### config.mk
export PLATFORM = ihp-sg13g2
export DESIGN_NAME = division_seq
export DESIGN_NICKNAME = d
export VERILOG_FILES = /design/src/rtl/division_seq.sv
export SDC_FILE = /design/constraint.sdc
export NUM_CORES = 1
export LEC_CHECK = 0
export BUFFER_PORTS_ARGS = -buffer_cell sg13g2_buf_2
export CAP_MARGIN = 20
export CORE_MARGIN = 18
export CORE_UTILIZATION = 45
export DETAILED_ROUTE_END_ITERATION = 10
export PLACE_DENSITY = 0.73
export REMOVE_ABC_BUFFERS = 1
export SLEW_MARGIN = 30
export SYNTH_ARGS = -nofsm -noshare
export SYNTH_HDL_FRONTEND = slang
export SYNTH_SLANG_ARGS = --single-unit
### constraint.sdc
create_clock -name i_clock -period 3.2 [get_ports i_clock]
set_input_delay 0 -clock i_clock [delete_from_list [all_inputs] [get_ports i_clock]]
set_output_delay 0 -clock i_clock [all_outputs]
set_load 0.03 [all_outputs]
### src/rtl/division_seq.sv
// Signed restoring divider, one quotient bit per cycle; result = {remainder, quotient}.
// Latency 34 cycles from accepted start to done (1 cycle for divide by zero); start is ignored while busy.
module division_seq #(
  parameter int WIDTH = 32
) (
  input  logic               i_clock,
  input  logic               i_clear,
  input  logic               i_start,
  input  logic [WIDTH-1:0]   i_dividend,
  input  logic [WIDTH-1:0]   i_divisor,
  output logic               o_busy,
  output logic               o_done,
  output logic               o_div_by_zero,
  output logic [2*WIDTH-1:0] o_result
);

  localparam int CW = $clog2(WIDTH);

  typedef enum logic [1:0] {IDLE, CALC, SIGN, DONE} state_t;

  state_t             r_state;
  logic [WIDTH-1:0]   r_rem;
  logic [WIDTH-1:0]   r_quo;
  logic [WIDTH-1:0]   r_dvsr;
  logic [CW-1:0]      r_cnt;
  logic               r_sign_q;
  logic               r_sign_r;
  logic               r_zero;
  logic               r_fixed;
  logic               r_busy;
  logic               r_done;
  logic               r_dbz;
  logic [2*WIDTH-1:0] r_result;

  logic               w_accept;
  logic [WIDTH-1:0]   w_dvd_mag;
  logic [WIDTH-1:0]   w_dvs_mag;
  logic [WIDTH:0]     w_shift;
  logic               w_ge;
  logic [WIDTH-1:0]   w_trial;

  assign w_accept  = i_start && (r_state == IDLE || r_state == DONE);
  assign w_dvd_mag = i_dividend[WIDTH-1] ? -i_dividend : i_dividend;
  assign w_dvs_mag = i_divisor[WIDTH-1]  ? -i_divisor  : i_divisor;

  // Remainder stays below |divisor| <= 2^(WIDTH-1), so only the shifted value needs the extra bit.
  assign w_shift = {r_rem, r_quo[WIDTH-1]};
  assign w_ge    = w_shift >= {1'b0, r_dvsr};
  assign w_trial = w_shift[WIDTH-1:0] - r_dvsr;

  always_ff @(posedge i_clock) begin
    if (i_clear) begin
      r_state  <= IDLE;
      r_rem    <= '0;
      r_quo    <= '0;
      r_dvsr   <= '0;
      r_cnt    <= '0;
      r_sign_q <= 1'b0;
      r_sign_r <= 1'b0;
      r_zero   <= 1'b0;
      r_fixed  <= 1'b0;
      r_busy   <= 1'b0;
      r_done   <= 1'b0;
      r_dbz    <= 1'b0;
      r_result <= '0;
    end else begin
      r_done <= 1'b0;
      if (w_accept) begin
        r_dbz <= 1'b0;
        r_cnt <= '0;
        if (i_divisor == '0) begin
          // Skip the iterations and negation: the fixed result goes straight to the write stage.
          r_state  <= SIGN;
          r_fixed  <= 1'b1;
          r_zero   <= 1'b1;
          r_quo    <= '1;
          r_rem    <= i_dividend;
          r_sign_q <= 1'b0;
          r_sign_r <= 1'b0;
        end else begin
          r_state  <= CALC;
          r_fixed  <= 1'b0;
          r_zero   <= 1'b0;
          r_busy   <= 1'b1;
          r_quo    <= w_dvd_mag;
          r_rem    <= '0;
          r_dvsr   <= w_dvs_mag;
          r_sign_q <= i_dividend[WIDTH-1] ^ i_divisor[WIDTH-1];
          r_sign_r <= i_dividend[WIDTH-1];
        end
      end else begin
        case (r_state)
          CALC: begin
            r_rem <= w_ge ? w_trial : w_shift[WIDTH-1:0];
            r_quo <= {r_quo[WIDTH-2:0], w_ge};
            r_cnt <= r_cnt + CW'(1);
            if (r_cnt == CW'(WIDTH - 1)) r_state <= SIGN;
          end
          SIGN: begin
            // Negation and the result write use separate cycles so the negators do not feed o_result directly.
            if (!r_fixed) begin
              r_quo   <= r_sign_q ? -r_quo : r_quo;
              r_rem   <= r_sign_r ? -r_rem : r_rem;
              r_fixed <= 1'b1;
            end else begin
              r_result <= {r_rem, r_quo};
              r_dbz    <= r_zero;
              r_done   <= 1'b1;
              r_busy   <= 1'b0;
              r_state  <= DONE;
            end
          end
          IDLE, DONE: ;
          default: r_state <= IDLE;
        endcase
      end
    end
  end

  assign o_busy        = r_busy;
  assign o_done        = r_done;
  assign o_div_by_zero = r_dbz;
  assign o_result      = r_result;

endmodule

Word level (Yosys, flattened, before mapping):

Cells that the tools add are included.
Widths: inputs -> output; s select.

* flip-flop bits (word level): 174
* logic and storage cells: 78

* add/sub/neg operators: 6
* $lt $le $gt $ge: 1
* equal/unequal tests: 10
* mux-type cells: 28
* bitwise gates (word level): 4
* reductions and logical operators: 16

Operators by type and width (number)
* $mux 32: 11
* $neg 32->32: 4
* $pmux 32 s2: 2
* $ge 33x32->1: 1
* $logic_not 32->1: 1
* $sub 32x32->32: 1
* $ne 3x3->1 const B: 5
* $reduce_and 3->1: 5
* $mux 1: 10
* $mux 2: 4
* $add 5x1->5 const B: 1
* $eq 5x5->1 const B: 1
* $eq 2x2->1 const B: 2
* $pmux 2 s2: 1
* $reduce_and 2->1: 2
* $reduce_bool 2->1: 2
* $not 1->1: 3
* $reduce_bool 3->1: 1
* $reduce_or 3->1: 1
* $eq 2x1->1 const B: 1
* $logic_not 2->1: 1
* $ne 2x2->1 const B: 1
* $reduce_or 2->1: 1
* $logic_and 1x1->1: 1
* 2 further kinds: 2

Logic depth before layout (Yosys ltp):

Gate-level depths: netlist of the first run.

* depth in word-level cells: 5
* depth in mapped cells: 21
* gate-level depth less buffers: 13

Least setup slack after synthesis of the first run:

OpenSTA, ideal clock, no wires.

* kind: register to register
* from: register r_rem[0]
* to: register r_rem[31]
* library setup time: 122 ps
* data arrival time: 2200 ps
* required time: 3078 ps
* slack: 877 ps
* cell stages (with the launch flop): 19
* clock period less this slack: 2323 ps
* path through: dfrbpq_1 > buf_8 > nor4_2 > and4_1 > buf_8 > nand4_1 > buf_4 > nand3b_1 > nand2b_2 > or4_1 > nand2b_1 > buf_4 > or4_1 > buf_4 > nor4_2 > nor3_1 > a21oi_1 > a22oi_1 > a21oi_2

* word-level cells in the longest chain between the ends: 5

RTL lines
* from (decl): RTL line 22 `logic [WIDTH-1:0] r_rem;`
* from (signal assigned): RTL line 77 `r_rem <= i_dividend;`
* from (signal assigned): RTL line 94 `r_rem <= w_ge ? w_trial : w_shift[WIDTH-1:0];`
* from (signal assigned): RTL line 103 `r_rem <= r_sign_r ? -r_rem : r_rem;`
* $neg 32->32: RTL line 103
* $mux 32: RTL line 103
* $mux 32: RTL line 101 `if (!r_fixed) begin`
* $pmux 32 s2 (*): RTL line 92 `case (r_state)`
* $mux 32 (*): RTL line 68 `if (w_accept) begin`

Every way passes the cells marked *; elsewhere a longest branch is shown, timed or not. The select of a mux whose other input is x is not followed.
A chain may end at the register's enable or synchronous reset.

Worst setup path after layout of the first run:

* from: input port i_divisor[0]
* to: register r_quo[3]

* word-level cells in the longest chain between the ends: 3

RTL lines
* from (decl): RTL line 10 `input logic [WIDTH-1:0] i_divisor,`
* $logic_not 32->1: RTL line 71 `if (i_divisor == '0) begin`
* $mux 32: RTL line 71
* $mux 32: RTL line 68
* to (signal assigned): RTL line 85 `r_quo <= w_dvd_mag;`
* to (signal assigned): RTL line 95 `r_quo <= {r_quo[WIDTH-2:0], w_ge};`
* to (signal assigned): RTL line 102 `r_quo <= r_sign_q ? -r_quo : r_quo;`
* to (decl): RTL line 23 `logic [WIDTH-1:0] r_quo;`

Every way passes these cells.

==> results.py, run 1 <==
metrics = {
    "run_status": {
        "status": "finished, violations left",
        "violations": "max-fanout violations",
    },
    "timing": {
        "setup_tns_ns": 0,
        "fmaxAchievable_mhz": 354.5,
        "rsz0062_at_grt": "false",
        "hold_slack_ns": 0.02230,
        "slew_headroom_pct": 85.59,
        "hold_viol_final": 0,
        "setup_viol_count_final": 0,
        "drv_slew": 0,
        "worst_slew_pin_slew_ns": 0.3614,
        "finClkSkew_ns": 0.01016,
        "drv_fanout": 1,
        "post-route-min-period_ns": 2.821,
        "layout_worst_path_cycle_share_pct": 88.16,
    },
    "floorplan": {
        "fp-row-count": 61,
        "die-area_um2": 71770,
        "ios": 134,
        "fp.dieH_um": 267.9,
        "fp.coreArea_um2": 53350,
        "start_util_pct": 45.36,
        "nWellTaps": 0,
        "dieWidth_um": 267.9,
    },
    "grt": {
        "antenna_found_initial": 0,
        "grt_util_all_layers_pct": 9.865,
        "overflow": 0,
        "grt_pass1_vias": 13098,
        "grt_max_degree": 17,
        "grt_pass1_wl_mm": 85.97,
    },
    "worst_setup_path": {
        "arrival_ns": 3.07,
        "ff2ff_setup_slack_ns": 0.55,
        "path_class": "in -> reg",
        "crit_end": "r_quo[3]",
        "r2r_cells": 15,
        "regToRegStartpoint": "r_rem[3]",
        "startpoint": "i_divisor[0]",
        "worstPathRequired_ns": 3.45,
        "cp_max_fo": 7,
        "r2r-end": "r_rem[2]",
        "critPathLaunchType": "primary input",
        "crit_path_end_kind": "register",
    },
    "pwr": {
        "leakage_nw": 1691,
        "finalPower_w": 0.009133,
        "vdd_drop_max_mv": 11.57,
        "cellPowerDensity_nw_per_um2": 322.5,
    },
    "cts": {
        "clk_path_buf_depth": 3,
        "cts_buffers": 49,
        "clockRootBuffer": "buf_8",
        "clkSinkCount": 174,
        "clock_latency_ns": 0.38,
        "path_clk_slew_ns": 0.03,
        "cts_tree": "built",
        "htree_levels": 5,
        "post-cts-setup-buffers": 0,
    },
    "yosys": {
        "yosys_warnings": 1,
        "synth-simple-area-share_pct": 29.09,
        "synth_cells": 1843,
        "synth-seq-cells": 174,
        "ys_seq_area_share_pct": 35.22,
        "synth_area_leader_cell": "dfrbpq_1",
        "synth_area_leaders": "dfrbpq_1 (35%), nand2_1 (8.1%), a21oi_1 (7.2%)",
        "synth_cell_types": 36,
        "yosys.area.top_type_share_pct": 35.22,
        "synthXorXnorAreaFrac_pct": 7.737,
        "synth_compound_gate_area_share_pct": 17.41,
        "syn_area_um2": 24200,
        "synth_mux_area_share_pct": 0.2249,
        "avgSynthCellArea_um2": 13.13,
        "synth_comb_area_leader": "simple AND/OR/NAND/NOR gates",
    },
    "route": {
        "dr.pass1.iters": 5,
        "via_per_inst": 6.112,
        "route.metal4.wl_mm": 2.911,
        "drt-metal2-wl_mm": 27.24,
        "routed_wl_mm": 55.19,
        "drt-initial-drc-count": 950,
        "drc_errors": 0,
        "vias": 13367,
        "detail-route-antenna-nets": 0,
        "wl_per_cell_um": 25.24,
        "wl_metal3_mm": 25.01,
    },
    "layout": {
        "drive_above_1_share_pct": 9.648,
        "fin_nets": 2242,
        "utilization_pct": 53.09,
        "nFillCells": 3147,
        "stdcell_area_um2": 28320,
        "syn2layout_area_growth_pct": 17.03,
        "antenna_cells": 0,
    },
    "placed_design": {
        "numPortBuffers": 133,
        "dpl_cell_area_um2": 25580,
        "dpl.hpwl_mm": 43.73,
        "routabilityCongestion": 0.5131,
    },
    "worst_hold_path": {
        "min_path_type": "in -> reg",
    },
    "flow_run": {
        "max-cap-violations": 0,
    },
}
==> Yosys cell counts <==
cell type  count
nand2_1      269
a21oi_1      193
buf_1        187
dfrbpq_1     174
nor2_1       165
o21ai_1      131
nor3_1        92
xnor2_1       79
nand2b_1      64
a221oi_1      56
nand3_1       50
xor2_1        50
inv_1         45
nor2b_1       40
buf_2         34
and2_1        22
buf_4         21
a21o_1        20
nor4_1        20
nand3b_1      18
or2_1         18
nand4_1       15
or3_1         12
a22oi_1       11
buf_8         11
nor4_2         8
or4_1          8
a21oi_2        6
and3_1         6
and4_1         4
mux2_1         3
nand2b_2       3
nor2_2         3
inv_2          2
nor3_2         2
tiehi          1
==> metal layers <==
layer / GRT usage, % / vias up / part of all wire (%)
Metal1: - / 6791 / -
Metal2: 24.06 / 6066 / 49
Metal3: 16.06 / 503 / 45
Metal4: 0.1856 / 7 / 5.3
Metal5: 0 / - / 0.045
==> per-stage QoR <==
| step | setup WS [ns] | cells |
|---|---|---|
| 6_report | 0.3789 | 2187 |
| 4_1_cts | 0.4206 | 2187 |
| 2_1_floorplan | -0.4817 | 1763 |
| 5_1_grt | 0.2197 | 2187 |
| 3_3_place_gp | 0.5085 | 2053 |
| 3_5_place_dp | 0.4199 | 2053 |
==> cells in the final DEF, fill, tap and decap left out, types with 22 or more instances in the layout <==
cell type,n
nor2b_1,40
tiehi,174
nand2b_1,64
a221oi_1,56
dfrbpq_1,174
o21ai_1,131
xor2_1,50
nor3_1,92
xnor2_1,79
and2_1,22
buf_8,33
dlygate4sd3_1,71
buf_1,152
a21oi_1,193
nand3_1,50
nor2_1,165
inv_1,59
nand2_1,269
buf_2,138
==> what timing repair did <==
| action | CTS | global route |
|---|---|---|
| endpoints found under the hold margin | 91 | 0 |
| gates resized for setup | 0 | 0 |
| hold buffers | 71 | 0 |
==> logic make-up (layout without fill, tap and decap cells) <==
kind of cell	Yosys count	after routing
AND/OR/NAND/NOR	819	819
AO/OA/AOI/OAI	417	417
buffers and inverters	300	471
flip-flops	174	174
XOR/XNOR	129	129
multiplexers	3	3
other	1	174
==> sequential cells by signal, summed over array words and instances, names as in the netlist <==
signal,flops
r_rem,32
r_quo,32
r_sign_q,1
r_cnt,5
r_sign_r,1
o_result,64
r_state,2
o_done,1
r_fixed,1
o_busy,1
r_zero,1
r_dvsr,32
o_div_by_zero,1
==> worst max-delay path, stage by stage <==
cell,delay (ns)
dlygate4sd3_1,0.37
buf_2,0.10
or4_1,0.30
or4_1,0.23
nor4_2,0.14
nand3b_1,0.20
or4_1,0.30
nand2b_2,0.15
or3_1,0.25
nor4_2,0.25
nor2_2,0.12
buf_1,0.16
buf_1,0.17
a221oi_1,0.18
nand2_1,0.10
a21oi_2,0.06
==> area by class of cell <==
cell class	instances	area, µm²	area share (%)
multi-input cells	1368	13180	46.54
flip-flops and latches	174	8524	30.10
repair buffers	361	3514	12.41
clock buffers	49	1504	5.311
tie cells	174	1263	4.459
inverters	47	259.5	0.9161
clock inverters	14	76.20	0.2691
==> worst min path at each step <==
| stage | start | to | slack, ns | cells after the start |
|---|---|---|---|---|
| floorplan | i_clear | r_quo[3] | 0.05 | 1 |
| detailed placement | i_divisor[0] | r_dvsr[0] | 0.22 | 3 |
| finish | i_dividend[19] | r_rem[19] | 0.02 | 4 |
| CTS | i_dividend[19] | r_quo[19] | 0.0002 | 5 |
| global placement | i_divisor[0] | r_dvsr[0] | 0.20 | 3 |
| global route | i_dividend[19] | r_rem[19] | 0.005 | 4 |
==> where the power goes <==
part / switching, W / internal, W
clock network: 0.000767 / 0.00150
logic: 0.00188 / 0.00133
registers: 0.000298 / 0.00336
total: 0.00295 / 0.00618
Power figures use the tool's default switching activity.
==> inputs of run 2 (changes only) <==
Settings changed: ABC_AREA from default to 1.
==> run 2 against run 1 <==
Effect of this change:
- the flow finishes with violations (max-fanout violations, negative setup slack)
- critical path depth rose by 23
- power is 31% higher
- register-to-register slack got worse by 0.69 ns
- routed wire length decreased by 4.2%
- clock skew rose by 0.015 ns
- setup slack got worse by 0.52 ns
- first-iteration DRC count shrank 13%
- sequential share of layout area is 0.94 points lower
- die area shrank 9.5%
- final area rose by 3.3%
- non-clock buffer count grew 169
- clock power about the same
- largest power group is now combinational cells
- highest routed layer unchanged
==> results.py, run 2 <==
metrics = {
    "run_status": {
        "status": "finished, violations left",
        "violations": "max-fanout violations, negative setup slack",
    },
    "layout": {
        "largest_reg_flops": 64,
        "syn2layout_area_growth_pct": 35.70,
        "fin_nets": 2400,
        "nFillCells": 2495,
        "drive_above_1_share_pct": 18.21,
        "antenna_cells": 0,
        "seq_area_um2": 8535,
        "final_common_cell": "buf_1",
        "multiInputGateArea_um2": 11480,
        "layout_common_cells": "buf_1 (280), nand2_1 (260), a21oi_1 (242), o21ai_1 (189), tiehi (174)",
    },
    "route": {
        "vias": 13344,
        "drc_errors": 0,
        "wl_per_cell_um": 22.55,
        "route.metal4.wl_mm": 3.561,
        "wl_metal3_mm": 21.74,
        "drt-initial-drc-count": 824,
        "via_per_inst": 5.690,
        "detail-route-antenna-nets": 0,
        "dr.pass1.iters": 5,
        "drt-metal2-wl_mm": 27.55,
        "routed_wl_mm": 52.89,
    },
    "yosys": {
        "avgSynthCellArea_um2": 12.87,
        "ys_seq_area_share_pct": 39.52,
        "syn_area_um2": 21570,
        "yosys_warnings": 1,
        "synth_flop_cell": "dfrbpq_1",
        "yosys.cell_count.top_type": "nand2_1",
        "synth_area_leader_cell": "dfrbpq_1",
        "synth_cells": 1676,
        "synth_area_leaders": "dfrbpq_1 (40%), a21oi_1 (11%), nand2_1 (10%)",
        "yosys-top-cells-count": "nand2_1 (310), a21oi_1 (260), o21ai_1 (189)",
        "synth-seq-cells": 174,
        "yosys.area.top_type_share_pct": 39.52,
        "synth_cell_types": 35,
    },
    "worst_setup_path": {
        "arrival_ns": 3.59,
        "crit_path_end_kind": "register",
        "ff2ff_setup_slack_ns": -0.14,
        "critPathLaunchType": "register",
        "path_class": "reg -> reg",
        "critical-path-slowest-cell": "dfrbpq_2",
        "worstPathRequired_ns": 3.45,
        "cpPeakStageDelay_ns": 0.20,
        "cp_common_cell": "nand2_2",
        "critPathBufInv": 6,
        "cp_top_family": "simple AND/OR/NAND/NOR gates",
        "cp_max_fo": 8,
    },
    "timing": {
        "slew_headroom_pct": 83.02,
        "layout_worst_path_cycle_share_pct": 104.3,
        "drv_slew": 0,
        "rsz0062_at_grt": "true",
        "hold_viol_final": 0,
        "setup_viol_count_final": 30,
        "post-route-min-period_ns": 3.337,
        "setup_slack_ns": -0.1373,
        "fmaxAchievable_mhz": 299.6,
        "hold_slack_ns": 0.03010,
        "drv_fanout": 1,
        "worst_slew_pin_slew_ns": 0.4258,
        "finClkSkew_ns": 0.02489,
    },
    "cts": {
        "cts_buffers": 49,
        "clock_latency_ns": 0.39,
        "path_clk_slew_ns": 0.03,
        "clk_path_buf_depth": 3,
        "clockRootBuffer": "buf_8",
        "htree_levels": 5,
        "clkSinkCount": 174,
        "cts_tree": "built",
    },
    "pwr": {
        "power.internal_w": 0.007678,
        "switching_share_pct": 35.87,
        "leakage_nw": 1298,
        "seqPwrFrac_pct": 32.8,
        "clkPwrFrac_pct": 18.8,
        "cellPowerDensity_nw_per_um2": 409.1,
        "pwr-share-comb_pct": 48.4,
        "finalPower_w": 0.01197,
        "p_sw_w": 0.004296,
        "vdd_drop_max_mv": 11.31,
    },
    "floorplan": {
        "ios": 134,
        "fp-row-count": 57,
        "dieWidth_um": 254.9,
        "nWellTaps": 0,
        "fp.dieH_um": 254.9,
        "fp.coreArea_um2": 47060,
        "start_util_pct": 45.83,
        "die-area_um2": 64990,
    },
    "grt": {
        "grt_pass1_wl_mm": 80.41,
        "grt_util_all_layers_pct": 10.28,
        "overflow": 0,
        "grt_max_degree": 17,
        "antenna_found_initial": 0,
        "grt_pass1_vias": 12684,
    },
    "placed_design": {
        "numPortBuffers": 133,
        "dpl.hpwl_mm": 38.96,
        "routabilityCongestion": 0.4937,
    },
    "flow_run": {
        "max-cap-violations": 0,
    },
    "worst_hold_path": {
        "min_path_type": "in -> reg",
    },
}
[run 2: power groups by stage]
stage                     combinational (W)  sequential (W)  clock, W
after floorplan                     0.00291         0.00394         0
after global placement              0.00424         0.00392         0
after detailed placement            0.00435         0.00394         0
after CTS                           0.00476         0.00392   0.00227
after global routing                0.00638         0.00397   0.00238
final                               0.00580         0.00393   0.00225
[run 2: layer usage]
metal	share of wire (%)	GRT usage (%)	up-vias
Metal2	52	26.47	6007
Metal4	6.7	0.7281	4
Metal1	-	-	6768
Metal5	0.064	0	-
Metal3	41	15.21	565
[run 2: timing repair]
| action | CTS | global route |
|---|---|---|
| endpoints found under the setup margin | 33 | 98 |
| pin swaps | 5 | 61 |
| hold endpoints to repair | 96 | 0 |
| setup buffers | 70 | 79 |
| hold buffers | 77 | 0 |
| gates resized for setup | 22 | 140 |
| cloned | 0 | 0 |
[run 2: worst paths after layout]
| kind | start | endpoint | cells past startpoint |
|---|---|---|---|
| max reg2reg | r_rem[2] | r_rem[25] | 39 |
| min | i_dividend[0] | r_quo[2] | 5 |
| max | r_rem[2] | r_rem[25] | 39 |
| min reg2reg | r_quo[23] | r_quo[23] | 2 |
[run 2: cell type report]
cell class	count	area share, %
multi-input cells	1227	39.24
flip-flops and latches	174	29.16
inverters	177	3.620
repair buffers	530	18.27
tie cells	174	4.315
clock inverters	14	0.2604
clock buffers	49	5.139
[run 2: metrics by stage]
stage                     instances  setup TNS [ns]  setup slack (ns)  cell area, µm²  utilization [%]
final                          2345          -1.842           -0.1373           29270            62.20
after global routing           2345          -14.07           -0.4705           29270            62.20
after CTS                      2296       -0.002244         -0.002244           28200            59.92
after detailed placement       2087          -6.098           -0.1573           24790            52.68
after global placement         2087          -2.188          -0.06607           24790            52.68
after floorplan                1752         -324.45            -3.198           21930                -
[run 2: cell families after synthesis]
| group | synth area share, % |
|---|---|
| other | 0.03365 |
| AOI/OAI and AO/OA | 19.91 |
| xor gates and xnor gates | 6.259 |
| DFF | 39.52 |
| and+or+nand+nor | 25.31 |
| buffers and inverters | 8.959 |
[run 2: tightest hold or removal path: stages]
cell and delay (ns):
buf_2 0.07, o21ai_1 0.07, xnor2_1 0.07, o21ai_1 0.10, a21oi_1 0.06
==> inputs of run 3 (changes only) <==
Settings changed: CELL_PAD_IN_SITES_DETAIL_PLACEMENT from default to 0, CELL_PAD_IN_SITES_GLOBAL_PLACEMENT from default to 1, PLACE_DENSITY 0.73 to 0.9.
==> run 3 against run 2 <==
Effect of this change:
- die area stayed put
- combinational power hardly changed
- setup slack worse by 0.26 ns
- highest routed layer unchanged
- power hardly changed
- largest power group unchanged
- the run still ends with max-fanout violations, negative setup slack unresolved
- routed wire length is 5.2% higher
- non-clock buffer count is 43 higher
- flip-flop and latch count stayed put
- sequential power hardly changed
- fmax is 7.3% lower
- critical endpoint is now r_dvsr[6]
==> results.py, run 3 (synthesis gave the netlist of run 2 again) <==
metrics = {
    "route": {
        "via_per_inst": 5.609,
        "wl_per_cell_um": 23.31,
        "dr.pass1.iters": 5,
        "drc_errors": 0,
        "detail-route-antenna-nets": 0,
        "vias": 13395,
        "routed_wl_mm": 55.65,
        "drt-initial-drc-count": 976,
    },
    "layout": {
        "final_common_cell": "buf_1",
        "utilization_pct": 64.51,
        "drive_above_1_share_pct": 19.56,
        "layout_common_cells": "buf_1 (317), nand2_1 (239), a21oi_1 (231), o21ai_1 (189), tiehi (174)",
        "antenna_cells": 0,
        "multiInputGateArea_um2": 11600,
        "seq_area_um2": 8535,
        "stdcell_area_um2": 30360,
        "syn2layout_area_growth_pct": 40.75,
        "largest_reg_flops": 64,
        "nFillCells": 2421,
        "fin_nets": 2443,
    },
    "worst_setup_path": {
        "cp_common_cell": "buf_1",
        "cp_max_fo": 2,
        "arrival_ns": 3.83,
        "crit_path_end_kind": "register",
        "r2r_cells": 40,
        "worstPathRequired_ns": 3.44,
        "path_class": "in -> reg",
        "regToRegStartpoint": "r_rem[0]",
        "ff2ff_setup_slack_ns": -0.12,
        "critical-path-slowest-cell": "dlygate4sd3_1",
        "critPathLaunchType": "primary input",
        "cpPeakStageDelay_ns": 0.41,
        "startpoint": "i_divisor[2]",
    },
    "cts": {
        "clock_latency_ns": 0.38,
        "clk_path_buf_depth": 3,
        "clkSinkCount": 174,
        "clockRootBuffer": "buf_8",
        "cts_buffers": 49,
        "cts_tree": "built",
        "path_clk_slew_ns": 0.03,
        "htree_levels": 5,
    },
    "flow_run": {
        "max-cap-violations": 0,
    },
    "floorplan": {
        "ios": 134,
        "start_util_pct": 45.83,
        "fp-row-count": 57,
        "fp.dieH_um": 254.9,
        "dieWidth_um": 254.9,
        "nWellTaps": 0,
        "fp.coreArea_um2": 47060,
        "die-area_um2": 64990,
    },
    "timing": {
        "layout_worst_path_cycle_share_pct": 112.4,
        "finClkSkew_ns": 0.01088,
        "drv_slew": 0,
        "fmaxAchievable_mhz": 277.9,
        "post-route-min-period_ns": 3.598,
        "slew_headroom_pct": 81.01,
        "setup_viol_count_final": 8,
        "setup_slack_ns": -0.3983,
        "worst_slew_pin_slew_ns": 0.4761,
        "drv_fanout": 1,
        "rsz0062_at_grt": "true",
        "hold_viol_final": 0,
        "hold_slack_ns": 0.09504,
    },
    "worst_hold_path": {
        "min_path_type": "in -> reg",
        "holdPathStages": 7,
        "min-delay-start": "i_start",
    },
    "placed_design": {
        "numPortBuffers": 133,
        "dpl_cell_area_um2": 24820,
        "routabilityCongestion": 0.4960,
        "dpl.hpwl_mm": 39.31,
    },
    "pwr": {
        "vdd_drop_max_mv": 14.83,
        "cellPowerDensity_nw_per_um2": 394.2,
        "leakage_nw": 1264,
    },
    "grt": {
        "overflow": 0,
        "grt_max_degree": 17,
        "grt_pass1_wl_mm": 80.22,
        "grt_util_all_layers_pct": 10.28,
        "antenna_found_initial": 0,
        "grt_pass1_vias": 12600,
    },
    "run_status": {
        "violations": "max-fanout violations, negative setup slack",
        "status": "finished, violations left",
    },
}
## run 3: cell count changes in the layout (fill, tap and decap cells not counted), moves of 11 or more
cell,previous run,this run
buf_1,280,317
nand2_1,260,239
nand2_2,61,82
buf_16,21,40
a21oi_1,242,231
a21oi_2,19,30
## run 3: timing repair
item / CTS / global route
pin swaps: 10 / 91
endpoints found under the setup margin: 27 / 100
hold buffers: 76 / 0
endpoints found under the hold margin: 92 / 0
setup buffers: 31 / 153
resized for setup: 11 / 226
gates cloned: 0 / 0
## run 3: path summary, 6_finish.rpt
kind                             endpoint
worst max-delay path            r_dvsr[6]
worst min-delay path             r_rem[0]
worst max register to register  r_rem[11]
worst min register to register  r_quo[25]
## run 3: routing by layer
metal | share of wire (%) | GRT usage [%] | wire, µm | up-vias
Metal2 | 52 | 26.34 | 28820 | 5974
Metal1 | - | - | - | 6855
Metal4 | 7.9 | 0.1803 | 4392 | 14
Metal5 | 0.090 | 0 | 50 | -
Metal3 | 40 | 15.74 | 22390 | 552
## run 3: cell type report
class                           count  area share (%)
Multi-Input combinational cell   1227           38.23
Clock buffer                       49           4.955
Sequential cell                   174           28.12
Timing Repair Buffer              573           20.64
Tie cell                          174           4.160
Clock inverter                     14          0.2510
Inverter                          177           3.652
## run 3: through the flow
stage	worst slack (ns)	instances	TNS (ns)	total power [W]
floorplan	-3.198	1752	-324.45	0.006854
detailed placement	-0.1288	2093	-6.159	0.008293
global placement	-0.06042	2093	-2.070	0.008189
global route	-0.4980	2388	-17.65	0.01270
finish	-0.3983	2388	-0.7961	0.01197
CTS	0.006758	2263	0	0.01082
## run 3: power by group
part	internal [W]	switching (W)	total, W
clock network	0.00150	0.000769	0.00227
registers	0.00364	0.000290	0.00393
logic	0.00255	0.00322	0.00577
## run 3: worst max-delay path: cells and delay by family
| kind | cells | cell delay (ns) |
|---|---|---|
| XOR/XNOR | 1 | 0.12 |
| AND/OR/NAND/NOR | 3 | 0.37 |
| buffers and inverters | 39 | 3.15 |
| AO/OA/AOI/OAI | 2 | 0.18 |
